<file path="config.mk">
export PLATFORM = ihp-sg13g2
export DESIGN_NAME = mac_result_collector
export DESIGN_NICKNAME = d
export VERILOG_FILES = /design/src/rtl/mac_result_collector.sv
export SDC_FILE = /design/constraint.sdc
export NUM_CORES = 1
export LEC_CHECK = 0
export ABC_AREA = 1
export CAP_MARGIN = 30
export CORE_MARGIN = 20
export CORE_UTILIZATION = 50
export CTS_CLUSTER_DIAMETER = 40
export DETAILED_ROUTE_END_ITERATION = 6
export DONT_BUFFER_PORTS = 1
export PLACE_DENSITY = 0.77
export SYNTH_ARGS = -nofsm -noshare
export SYNTH_HDL_FRONTEND = slang
export SYNTH_SLANG_ARGS = --single-unit
</file>
<file path="constraint.sdc">
create_clock -name clock -period 2.5 [get_ports clock]
set_input_delay 0.5 -clock clock [delete_from_list [all_inputs] [get_ports clock]]
set_output_delay 0.5 -clock clock [all_outputs]
set_load 0.02 [all_outputs]
</file>
<file path="src/rtl/mac_result_collector.sv">
// mac_result_collector: realigns {valid,last} tags with the multiplier product P, accumulates each group, queues results (2 entries).
// Latency: MULT_LAT+1 cycles from the last operand accept to res_valid; sustains one product per cycle.
// Backpressure: op_ready only while queue occupancy + lasts in flight < 2; a pop frees credit on the following cycle.
// Build option: define MAC_SAT_EN to clamp each add to the signed ACC_WID range and report it on res_sat.

module mac_result_collector #(
  parameter int DATA_WID = 16,
  parameter int MULT_LAT = 3,
  parameter int ACC_WID  = 36,
  parameter int CNT_WID  = 8
) (
  input  logic                  clock,
  input  logic                  rst_n,
  input  logic                  clr,
  input  logic                  op_valid,
  input  logic                  op_last,
  output logic                  op_ready,
  input  logic [2*DATA_WID-1:0] p_in,
  output logic                  res_valid,
  input  logic                  res_ready,
  output logic [ACC_WID-1:0]    res_data,
  output logic [CNT_WID-1:0]    res_cnt,
  output logic                  res_sat
);

  typedef struct packed {
    logic [ACC_WID-1:0] data;
    logic [CNT_WID-1:0] cnt;
    logic               sat;
  } res_t;

  logic [MULT_LAT-1:0] tag_vld;
  logic [MULT_LAT-1:0] tag_last;
  logic [ACC_WID-1:0]  acc_q;
  logic [CNT_WID-1:0]  cnt_q;
  logic                sat_q;
  logic                grp_open;   // 0: the next qualified product starts a new group
  res_t                q_ent [2];  // q_ent[0] is the head
  logic [1:0]          q_cnt;
  logic [3:0]          inflight;

  logic                accept;
  logic                qual;
  logic                qual_last;
  logic                push;
  logic                pop;
  logic [ACC_WID-1:0]  p_ext;
  logic [ACC_WID-1:0]  add_res;
  logic                add_ovf;
  logic [ACC_WID-1:0]  grp_sum;
  logic [CNT_WID-1:0]  grp_cnt;
  logic                grp_sat;
  res_t                push_ent;

  assign accept    = op_valid && op_ready;
  assign qual      = tag_vld[MULT_LAT-1];
  assign qual_last = tag_last[MULT_LAT-1];
  assign push      = qual && qual_last;
  assign pop       = res_valid && res_ready;
  assign p_ext     = ACC_WID'($signed(p_in));

  // Every last still travelling through the multiplier already owns a queue slot.
  always_comb begin
    inflight = '0;
    for (int i = 0; i < MULT_LAT; i++) inflight = inflight + {3'b000, tag_last[i]};
  end

  assign op_ready = rst_n && !clr && (({2'b00, q_cnt} + inflight) < 4'd2);

`ifdef MAC_SAT_EN
  logic [ACC_WID:0] add_full;

  // One extra bit exposes overflow; clamp toward the sign of the true sum.
  always_comb begin
    add_full = {acc_q[ACC_WID-1], acc_q} + {p_ext[ACC_WID-1], p_ext};
    add_ovf  = add_full[ACC_WID] ^ add_full[ACC_WID-1];
    add_res  = add_full[ACC_WID-1:0];
    if (add_ovf) add_res = add_full[ACC_WID] ? {1'b1, {(ACC_WID-1){1'b0}}} : {1'b0, {(ACC_WID-1){1'b1}}};
  end
`else
  assign add_res = acc_q + p_ext;
  assign add_ovf = 1'b0;
`endif

  // First element of a group loads the product; later elements add onto the running sum.
  always_comb begin
    grp_sum  = grp_open ? add_res : p_ext;
    grp_cnt  = grp_open ? cnt_q + CNT_WID'(1) : CNT_WID'(1);
    grp_sat  = grp_open && (sat_q || add_ovf);
    push_ent = '{data: grp_sum, cnt: grp_cnt, sat: grp_sat};
  end

  // Tag pipeline mirrors the multiplier so each product emerges with its valid/last.
  always_ff @(posedge clock or negedge rst_n) begin
    if (!rst_n) begin
      tag_vld  <= '0;
      tag_last <= '0;
    end else if (clr) begin
      tag_vld  <= '0;
      tag_last <= '0;
    end else begin
      tag_vld[0]  <= accept;
      tag_last[0] <= accept && op_last;
      for (int i = 1; i < MULT_LAT; i++) begin
        tag_vld[i]  <= tag_vld[i-1];
        tag_last[i] <= tag_last[i-1];
      end
    end
  end

  // Running group state advances only on qualified products; a last returns to the first-element state.
  always_ff @(posedge clock or negedge rst_n) begin
    if (!rst_n) begin
      acc_q    <= '0;
      cnt_q    <= '0;
      sat_q    <= 1'b0;
      grp_open <= 1'b0;
    end else if (clr) begin
      acc_q    <= '0;
      cnt_q    <= '0;
      sat_q    <= 1'b0;
      grp_open <= 1'b0;
    end else if (qual) begin
      if (qual_last) begin
        grp_open <= 1'b0;
      end else begin
        acc_q    <= grp_sum;
        cnt_q    <= grp_cnt;
        sat_q    <= grp_sat;
        grp_open <= 1'b1;
      end
    end
  end

  // Two-entry result queue; push and pop may coincide at any occupancy.
  always_ff @(posedge clock or negedge rst_n) begin
    if (!rst_n) begin
      q_ent[0] <= '0;
      q_ent[1] <= '0;
      q_cnt    <= 2'd0;
    end else if (clr) begin
      q_ent[0] <= '0;
      q_ent[1] <= '0;
      q_cnt    <= 2'd0;
    end else begin
      case (q_cnt)
        2'd0: begin
          if (push) begin
            q_ent[0] <= push_ent;
            q_cnt    <= 2'd1;
          end
        end
        2'd1: begin
          if (push && pop) begin
            q_ent[0] <= push_ent;
          end else if (push) begin
            q_ent[1] <= push_ent;
            q_cnt    <= 2'd2;
          end else if (pop) begin
            q_cnt    <= 2'd0;
          end
        end
        default: begin
          if (pop) begin
            q_ent[0] <= q_ent[1];
            if (push) q_ent[1] <= push_ent;
            else      q_cnt    <= 2'd1;
          end
        end
      endcase
    end
  end

  assign res_valid = (q_cnt != 2'd0);
  assign res_data  = q_ent[0].data;
  assign res_cnt   = q_ent[0].cnt;
  assign res_sat   = q_ent[0].sat;

endmodule

</file>
==> flow_summary.toml, run 1 <==
[die]
rows = 45
initial_core_util_pct = 51.73
dieWidth_um = 215.6
core_mm2 = 0.02980
die_y_um = 215.6
io_pins = 85
die-area_mm2 = 0.04648
nWellTaps = 0

[sta]
max_freq_mhz = 410.9
min_period_ps = 2434
timing.final.ws_setup_ps = 66.05
setup_violations = 0
finalClockSkew_ps = 19.30
slew_violations = 0
fin_tns_setup_ps = 0
worstMarginPinSlew_ps = 381.2
drv_fanout = 1
rsz0062_at_grt = "true"
finalHoldViolCount = 0
slew_headroom_pct = 84.80
fin_crit_sh_pct = 97.36

[clocking]
cts_sinks = 144
htreeDepth = 5
cts_tree = "done"
cts_made_buffers = 49
clock_path_buffers = 3
clk_latency_ps = 380
clk_pin_slew_ps = 30
cts_root_buf = "buf_8"

[outcome]
violations = "max-fanout violations"
status = "complete, but fails checks"

[critical_path]
start_kind = "register"
reg2regPathDepth = 30
critical_path.max_stage_delay_ps = 200
crit_path_end_kind = "register"
slowest_stage = "dfrbpq_2"
critPathKind = "reg2reg"
required_ps = 2740
cp.arrival_ps = 2680
cpMostUsedCell = "buf_1"
cp_max_fo = 4

[detailed_routing]
first_pass_iters = 4
drt_iter0_markers = 344
dr_total_vias = 7529
drcViolationCount = 0
ant_nets = 0
routed_via_density = 5.855
routedWlPerCell_um = 22.59
wl_mm = 29.05

[final_layout]
final_cells = 1286
drive_gt1_share_pct = 10.19
utilization_pct = 58.54
layout.nets = 1310
syn_to_final_growth_pct = 13.18
insertedDiodeCount = 0

[grt]
grt_pass1_vias = 7302
grt_pass1_wl_mm = 45.24
track_usage_pct = 8.299
grt_use_metal2_pct = 20.20
grt_max_degree = 146
antenna_found_initial = 0
gr-total-overflow = 0
metal3_usage_pct = 13.57
use_metal4_pct = 0.1248
top_usage_layer = "Metal2"

[yosys]
synth_area_leaders = "dfrbpq_1 46%, a21oi_1 8.6%, nor2_1 7.9%"
synth-seq-cells = 144
syn-num-nets = 1207
syn_inst = 1169
yosys.area.top_type_share_pct = 45.76
syn_area_per_cell_um2 = 13.19
syn-cell-area_mm2 = 0.01542
synth_cell_types = 28
seq_area_frac_synth_pct = 45.76
yosysTopAreaCell = "dfrbpq_1"
yosysWarnings = 1

[min_path]
hold_path_depth = 1
hold_path.class = "in2reg"

[placement]
portBuffers = 0
dp_hpwl_mm = 20.91
place_ws_ps = -146.3
dp_cells = 1189
gp_congestion = 0.4968

[flow_run]
drv_cap = 0

[pwr]
ir_drop_mv = 7.819
power.leakage_nw = 884.2
pwr_density_cell_mw_per_mm2 = 505.1
[Yosys cell counts (all sizes together)]
cell	n
nand2	183
nor3	2
nand3b	4
buf	94
nor2b	8
a21o	6
mux2	1
a22oi	4
nand4	1
nand2b	65
a21oi	146
dfrbpq	144
xor2	6
nor2	169
and3	1
o21ai	106
inv	136
a221oi	4
nand3	76
and2	12
xnor2	1
[critical path: cells and delay by family, from the launching register on]
family	cells	cell delay, ps
compound gates	3	260
flops	1	200
simple gates	8	530
buf+inv	19	1310
[cells by family after synthesis]
| family | Yosys count | share of synthesized area (%) |
|---|---|---|
| simple gates | 521 | 27.74 |
| compound gates | 266 | 15.98 |
| buf+inv | 230 | 9.734 |
| flops | 144 | 45.76 |
| xor+xnor | 7 | 0.6591 |
| mux | 1 | 0.1177 |
[path summary, 6_finish.rpt]
kind / start / end / slack (ps)
max: acc_q[0]$_DFFE_PN0P_ / res_data[4]$_DFFE_PN0P_ / 70
min: clr / tag_vld[2]$_DFF_PN0_ / 190
max reg2reg: acc_q[0]$_DFFE_PN0P_ / res_data[4]$_DFFE_PN0P_ / 70
min reg2reg: tag_vld[1]$_DFF_PN0_ / tag_vld[2]$_DFF_PN0_ / 250
max in group asynchronous: rst_n / q_ent[30]$_DFFE_PN0P_ / 2060
min in group asynchronous: rst_n / res_data[28]$_DFFE_PN0P_ / 250
[state kept, by name (all words and copies together), names as in the netlist]
register / count
res_cnt: 8
cnt_q: 8
q_ent: 45
sat_q: 1
tag_vld: 3
res_data: 36
acc_q: 36
tag_last: 3
q_cnt: 2
res_sat: 1
grp_open: 1
[power breakdown]
group | total [W] | switching, W | internal, W
Sequential | 0.00443 | 0.000418 | 0.00401
Clock | 0.00276 | 0.000846 | 0.00192
Combinational | 0.00162 | 0.000968 | 0.000656
[per-layer routing]
metal / routed length, µm / vias to the layer above
Metal1: - / 4042
Metal2: 15430 / 3341
Metal3: 12840 / 146
Metal4: 778 / 0
Metal5: 0 / -
[timing repair]
action / CTS / global route
gates resized for setup: 0 / 24
endpoints found under the setup margin: 0 / 23
hold buffers: 0 / 0
setup buffers: 0 / 32
[through the flow]
step                      cell area [µm²]  total power, W  hold slack [ps]
after floorplan                     15420        0.005632            245.0
after global placement              15530        0.005963            247.6
after detailed placement            15530        0.006020            251.4
after CTS                           17120        0.008802            201.5
after global routing                17450        0.009266            149.2
final                               17450        0.008812            188.3
[cell usage in the layout, fill, tap and decap left out, types with 6 or more instances in the layout]
cell        n
dfrbpq_1  143
nand2_1   134
nor2b_1     8
o21ai_1   106
buf_8      33
a21oi_1   134
buf_2      12
buf_16     16
buf_1     130
a21o_1      6
nand2_2    49
and2_1     12
xor2_1      6
a21oi_2    12
nand3_1    76
nor2_1    167
nand2b_1   64
inv_1     151
[final cells by class]
class,count,area [µm²]
clock inverters,16,87.09
flip-flops and latches,144,7056
inverters,136,742.1
clock buffers,49,1504
repair buffers,146,1110
multi-input cells,795,6947
fillers,1585,12350
Power figures use the tool's default switching activity.
==> run 2, diff against run 1 <==
--- a/config.mk
+++ b/config.mk
@@ -12,6 +12,7 @@
 export CTS_CLUSTER_DIAMETER = 40
 export DETAILED_ROUTE_END_ITERATION = 6
 export DONT_BUFFER_PORTS = 1
+export GPL_TIMING_DRIVEN = 0
 export PLACE_DENSITY = 0.77
 export SYNTH_ARGS = -nofsm -noshare
 export SYNTH_HDL_FRONTEND = slang
==> run 2 against run 1 <==
  * The flow finishes with violations (max-fanout violations, negative setup slack)
  * Critical path depth rose by 4
  * Global-route usage grew 2.0 points
  * Clock skew fell by 13 ps
  * Hold slack gained 27 ps
  * Total power increased by 3.1%
  * Critical endpoint is now res_data[35]$_DFFE_PN0P_
  * Highest routed layer is now Metal5
==> flow_summary.toml, run 2 (synthesized netlist as in run 1, its figures left out) <==
[grt]
grt_max_degree = 146
grt_pass1_vias = 8310
track_usage_pct = 10.30
grt_pass1_wl_mm = 54.62
gr-total-overflow = 0
antenna_found_initial = 0

[outcome]
status = "complete, but fails checks"
violations = "max-fanout violations, negative setup slack"

[die]
nWellTaps = 0
die-area_mm2 = 0.04648
core_mm2 = 0.02980
die_y_um = 215.6
io_pins = 85
dieWidth_um = 215.6
rows = 45
initial_core_util_pct = 51.73

[clocking]
clock_path_buffers = 3
clk_latency_ps = 380
htreeDepth = 5
cts_root_buf = "buf_8"
cts_sinks = 144
cts_made_buffers = 49
cts_tree = "done"
hold_buffers = 0
clk_pin_slew_ps = 30

[critical_path]
regToRegSetupSlack_ps = -220
required_ps = 2760
critPathKind = "reg2reg"
start_kind = "register"
cpMostUsedCell = "nand2_2"
reg2regPathDepth = 34
r2r_start = "acc_q[0]$_DFFE_PN0P_"
crit_path_end_kind = "register"
critPathTopFamily = "simple AND/OR/NAND/NOR gates"
cp_max_fo = 3
critical_path.max_stage_delay_ps = 190
r2r-end = "res_data[35]$_DFFE_PN0P_"
slowest_stage = "dfrbpq_2"
cp.arrival_ps = 2970
worstSetupStartpoint = "acc_q[0]$_DFFE_PN0P_"
worst-path-buf-inv = 2

[placement]
dp_hpwl_mm = 24.81
portBuffers = 0
gp_congestion = 0.4973
place_ws_ps = -380.2
dp_cells = 1216

[detailed_routing]
wl_metal3_mm = 15.33
wl_metal4_mm = 2.345
routed_via_density = 6.100
top_layer = "Metal5"
ant_nets = 0
dr_total_vias = 8393
metal2_length_mm = 17.51
first_pass_iters = 4
drt_iter0_markers = 632
drcViolationCount = 0
wl_mm = 35.33
routedWlPerCell_um = 25.68

[sta]
timing.final.ws_setup_ps = -215.9
rsz0062_at_grt = "true"
slew_violations = 0
finalHoldViolCount = 0
finalClockSkew_ps = 6.251
slew_headroom_pct = 84.51
fin_crit_sh_pct = 108.6
setup_violations = 20
max_freq_mhz = 368.2
hold_slack_ps = 215.3
min_period_ps = 2716
drv_fanout = 2
worstMarginPinSlew_ps = 388.4

[min_path]
hold_path.class = "in2reg"
holdCritStartpoint = "op_last"
hold_path_depth = 1
worstHoldEndpoint = "tag_last[0]$_DFF_PN0_"

[pwr]
pwr_density_cell_mw_per_mm2 = 499.6
finalPower_w = 0.009089
p_comb_share_pct = 23.2
switchingPower_w = 0.002407
power.leakage_nw = 846.7
power_frac_seq_pct = 46.3
clock_power_share_pct = 30.5
p_int_w = 0.006681
p_sw_share_pct = 26.49
ir_drop_mv = 20.63

[final_layout]
final_common_cell = "buf_1"
insertedDiodeCount = 0
largest_reg_flops = 45
layout.nets = 1400
drive_gt1_share_pct = 10.10
top_register = "q_ent"
utilization_pct = 61.04
layout_common_cells = "223 x buf_1, 167 x nor2_1, 151 x inv_1"
syn_to_final_growth_pct = 18.01
fillers = 1539
final_cells = 1376

[flow_run]
drv_cap = 0
-- run 2: cell types whose count changed in the layout (fill, tap and decap cells not counted), moves of 3 or more --
cell	change
nand2_2	+6
buf_2	-6
a21oi_2	+3
buf_1	+93
nand2_1	-6
a21oi_1	-3
buf_8	+4
-- run 2: metal layers --
layer   GRT usage, %  up-vias
Metal4        0.8449       14
Metal5        0.1369        -
Metal2         25.06     3782
Metal3         16.17      376
Metal1             -     4221
-- run 2: metrics by stage --
step | instance area (µm²) | TNS (ps)
3_3_place_gp | 15420 | -4345
3_5_place_dp | 15760 | -12940
2_1_floorplan | 15420 | -143.1
5_1_grt | 18190 | -8094
6_report | 18190 | -2559
4_1_cts | 18040 | -5.775
-- run 2: cell type report --
cell class                 count  area, µm²  area share [%]
sequential                   144       7058           38.80
inverter                     136      742.1           4.079
timing repair buffer         142       1052           5.785
buffer                        94      758.4           4.169
clock buffer                  49       1504           8.269
clock inverter                16      87.09          0.4788
multi-input combinational    795       6989           38.42
-- run 2: worst max-delay path by stage --
stage	to	slack, ps	cells past startpoint
after floorplan	res_data[35]$_DFFE_PN0P_	-40	32
after global placement	res_data[35]$_DFFE_PN0P_	-300	32
after detailed placement	res_data[35]$_DFFE_PN0P_	-380	32
after CTS	res_data[35]$_DFFE_PN0P_	-6	32
after global routing	res_data[35]$_DFFE_PN0P_	-420	34
final	res_data[35]$_DFFE_PN0P_	-220	34
-- run 2: power groups by stage --
stage | Clock [W] | Combinational (W) | Sequential [W]
floorplan | 0 | 0.00146 | 0.00417
global placement | 0 | 0.00184 | 0.00420
detailed placement | 0 | 0.00198 | 0.00423
CTS | 0.00279 | 0.00207 | 0.00421
global route | 0.00290 | 0.00237 | 0.00425
finish | 0.00277 | 0.00211 | 0.00421
-- run 2: timing repair --
item                       4_1_cts  5_1_grt
setup buffers                   95       42
gates resized for setup          2       33
pin swaps                        6       21
setup endpoints to repair       11       52
-- run 2: worst register-to-register path: cells and delay by family (launching register included) --
family | cells | stage delay (ps)
simple gates | 30 | 1980
compound gates | 2 | 230
buf+inv | 2 | 230
flops | 1 | 190
==> run 3, diff against run 2 <==
--- a/config.mk
+++ b/config.mk
@@ -8,12 +8,12 @@
 export ABC_AREA = 1
 export CAP_MARGIN = 30
 export CORE_MARGIN = 20
-export CORE_UTILIZATION = 50
+export CORE_UTILIZATION = 36
 export CTS_CLUSTER_DIAMETER = 40
 export DETAILED_ROUTE_END_ITERATION = 6
 export DONT_BUFFER_PORTS = 1
 export GPL_TIMING_DRIVEN = 0
-export PLACE_DENSITY = 0.77
+export PLACE_DENSITY = 0.6
 export SYNTH_ARGS = -nofsm -noshare
 export SYNTH_HDL_FRONTEND = slang
 export SYNTH_SLANG_ARGS = --single-unit
==> run 3 against run 2 <==
  * The flow still finishes with violations (max-fanout violations, negative setup slack)
  * Clock power is essentially flat
  * Largest cell class unchanged
  * Total power increased by 0.53%
  * Final cell count up 2.0%
  * Hold slack about the same
  * Fmax is 6.7% lower
  * Sequential cell count is the same
  * Highest routed layer unchanged
  * Via count decreased by 0.82%
  * Combinational power is 3% higher
==> flow_summary.toml, run 3 (synthesized netlist as in run 1, its figures left out) <==
[pwr]
power.leakage_nw = 1576
ir_drop_mv = 8.040
finalPower_w = 0.009137
pwr_density_cell_mw_per_mm2 = 496.6

[min_path]
hold_path.class = "in2reg"

[final_layout]
utilization_pct = 43.67
fillers = 2638
multi_input_area_mm2 = 0.007005
drive_gt1_share_pct = 10.48
final_cells = 1403
layout.nets = 1427
top_register = "q_ent"
syn_to_final_growth_pct = 19.35
insertedDiodeCount = 0
final_common_cell = "buf_1"
largest_reg_flops = 45
regArea_mm2 = 0.007058
layout_common_cells = "245 x buf_1, 166 x nor2_1, 151 x inv_1"

[critical_path]
cpMostUsedCell = "buf_1"
crit_path_end_kind = "register"
start_kind = "register"
required_ps = 2750
cp_max_fo = 3
cp.arrival_ps = 3160
slowest_stage = "dfrbpq_2"
critPathKind = "reg2reg"
critical_path.max_stage_delay_ps = 190

[clocking]
htreeDepth = 5
hold_buffers = 0
cts_tree = "done"
clock_path_buffers = 3
cts_made_buffers = 49
clk_latency_ps = 370
clk_pin_slew_ps = 30
cts_sinks = 144
cts_root_buf = "buf_8"

[outcome]
violations = "max-fanout violations, negative setup slack"
status = "complete, but fails checks"

[placement]
dp_cells = 1217
portBuffers = 0
gp_congestion = 0.4875
place_ws_ps = -387.5
dp_hpwl_mm = 26.87

[sta]
rsz0062_at_grt = "true"
timing.final.ws_setup_ps = -410.3
fin_crit_sh_pct = 116.4
min_period_ps = 2910
slew_violations = 0
hold_slack_ps = 215.8
slew_headroom_pct = 83.45
finalClockSkew_ps = 6.871
drv_fanout = 1
setup_violations = 27
finalHoldViolCount = 0
max_freq_mhz = 343.6
worstMarginPinSlew_ps = 415.0

[detailed_routing]
drcViolationCount = 0
first_pass_iters = 4
drt_iter0_markers = 397
wl_metal3_mm = 16.72
ant_nets = 0
routedWlPerCell_um = 26.81
dr_total_vias = 8324
wl_metal4_mm = 2.135
wl_mm = 37.61
metal2_length_mm = 18.71
routed_via_density = 5.933

[die]
die-area_mm2 = 0.06097
die_y_um = 246.9
io_pins = 85
initial_core_util_pct = 36.59
dieWidth_um = 246.9
nWellTaps = 0
rows = 54
core_mm2 = 0.04213

[grt]
grt_pass1_vias = 8185
antenna_found_initial = 0
track_usage_pct = 7.998
grt_pass1_wl_mm = 56.18
grt_max_degree = 146
gr-total-overflow = 0

[flow_run]
drv_cap = 0
run 3: layer usage:
metal	global-route usage, %	vias to the layer above	share of wire (%)
Metal3	13.10	285	44
Metal5	0	-	0.10
Metal2	19.06	3752	50
Metal4	0.5062	9	5.7
Metal1	-	4278	-
run 3: path summary, 6_finish.rpt:
kind / slack (ps) / endpoint / startpoint / cells past startpoint
worst max-delay path: -410 / res_data[8]$_DFFE_PN0P_ / acc_q[0]$_DFFE_PN0P_ / 33
max in group asynchronous: 2070 / q_ent[35]$_DFFE_PN0P_ / rst_n / 0
worst min-delay path: 220 / tag_last[0]$_DFF_PN0_ / op_last / 1
worst max register to register: -410 / res_data[8]$_DFFE_PN0P_ / acc_q[0]$_DFFE_PN0P_ / 33
worst min register to register: 250 / tag_vld[2]$_DFF_PN0_ / tag_vld[1]$_DFF_PN0_ / 1
min in group asynchronous: 250 / res_data[32]$_DFFE_PN0P_ / rst_n / 0
run 3: power breakdown:
part	total [W]	switching [W]	internal, W
combinational	0.00217	0.00138	0.000786
sequential	0.00420	0.000195	0.00400
clock	0.00277	0.000853	0.00192
run 3: metrics by stage:
stage          TNS, ps  instance area [µm²]
5_1_grt         -11020                18400
2_1_floorplan   -143.1                15420
3_5_place_dp    -15390                15760
3_3_place_gp     -5246                15420
6_report         -4676                18400
4_1_cts         -18.75                17970
run 3: layout make-up:
type	instances	share of cell area, %
sequential	144	38.36
clock inverter	16	0.4734
buffer	94	4.122
clock buffer	49	8.176
inverter	136	4.034
timing repair buffer	169	6.755
multi-input combinational	795	38.08
run 3: critical path: cells and delay by family (launching register included):
kind	cells	cell delay, ps
simple gates	13	870
flops	1	190
compound gates	3	340
buf+inv	17	1370
run 3: repair_timing:
item / CTS / global route
pin swaps: 5 / 18
setup buffers: 85 / 71
endpoints found under the hold margin: 0 / 0
endpoints found under the setup margin: 16 / 65
gates resized for setup: 1 / 41
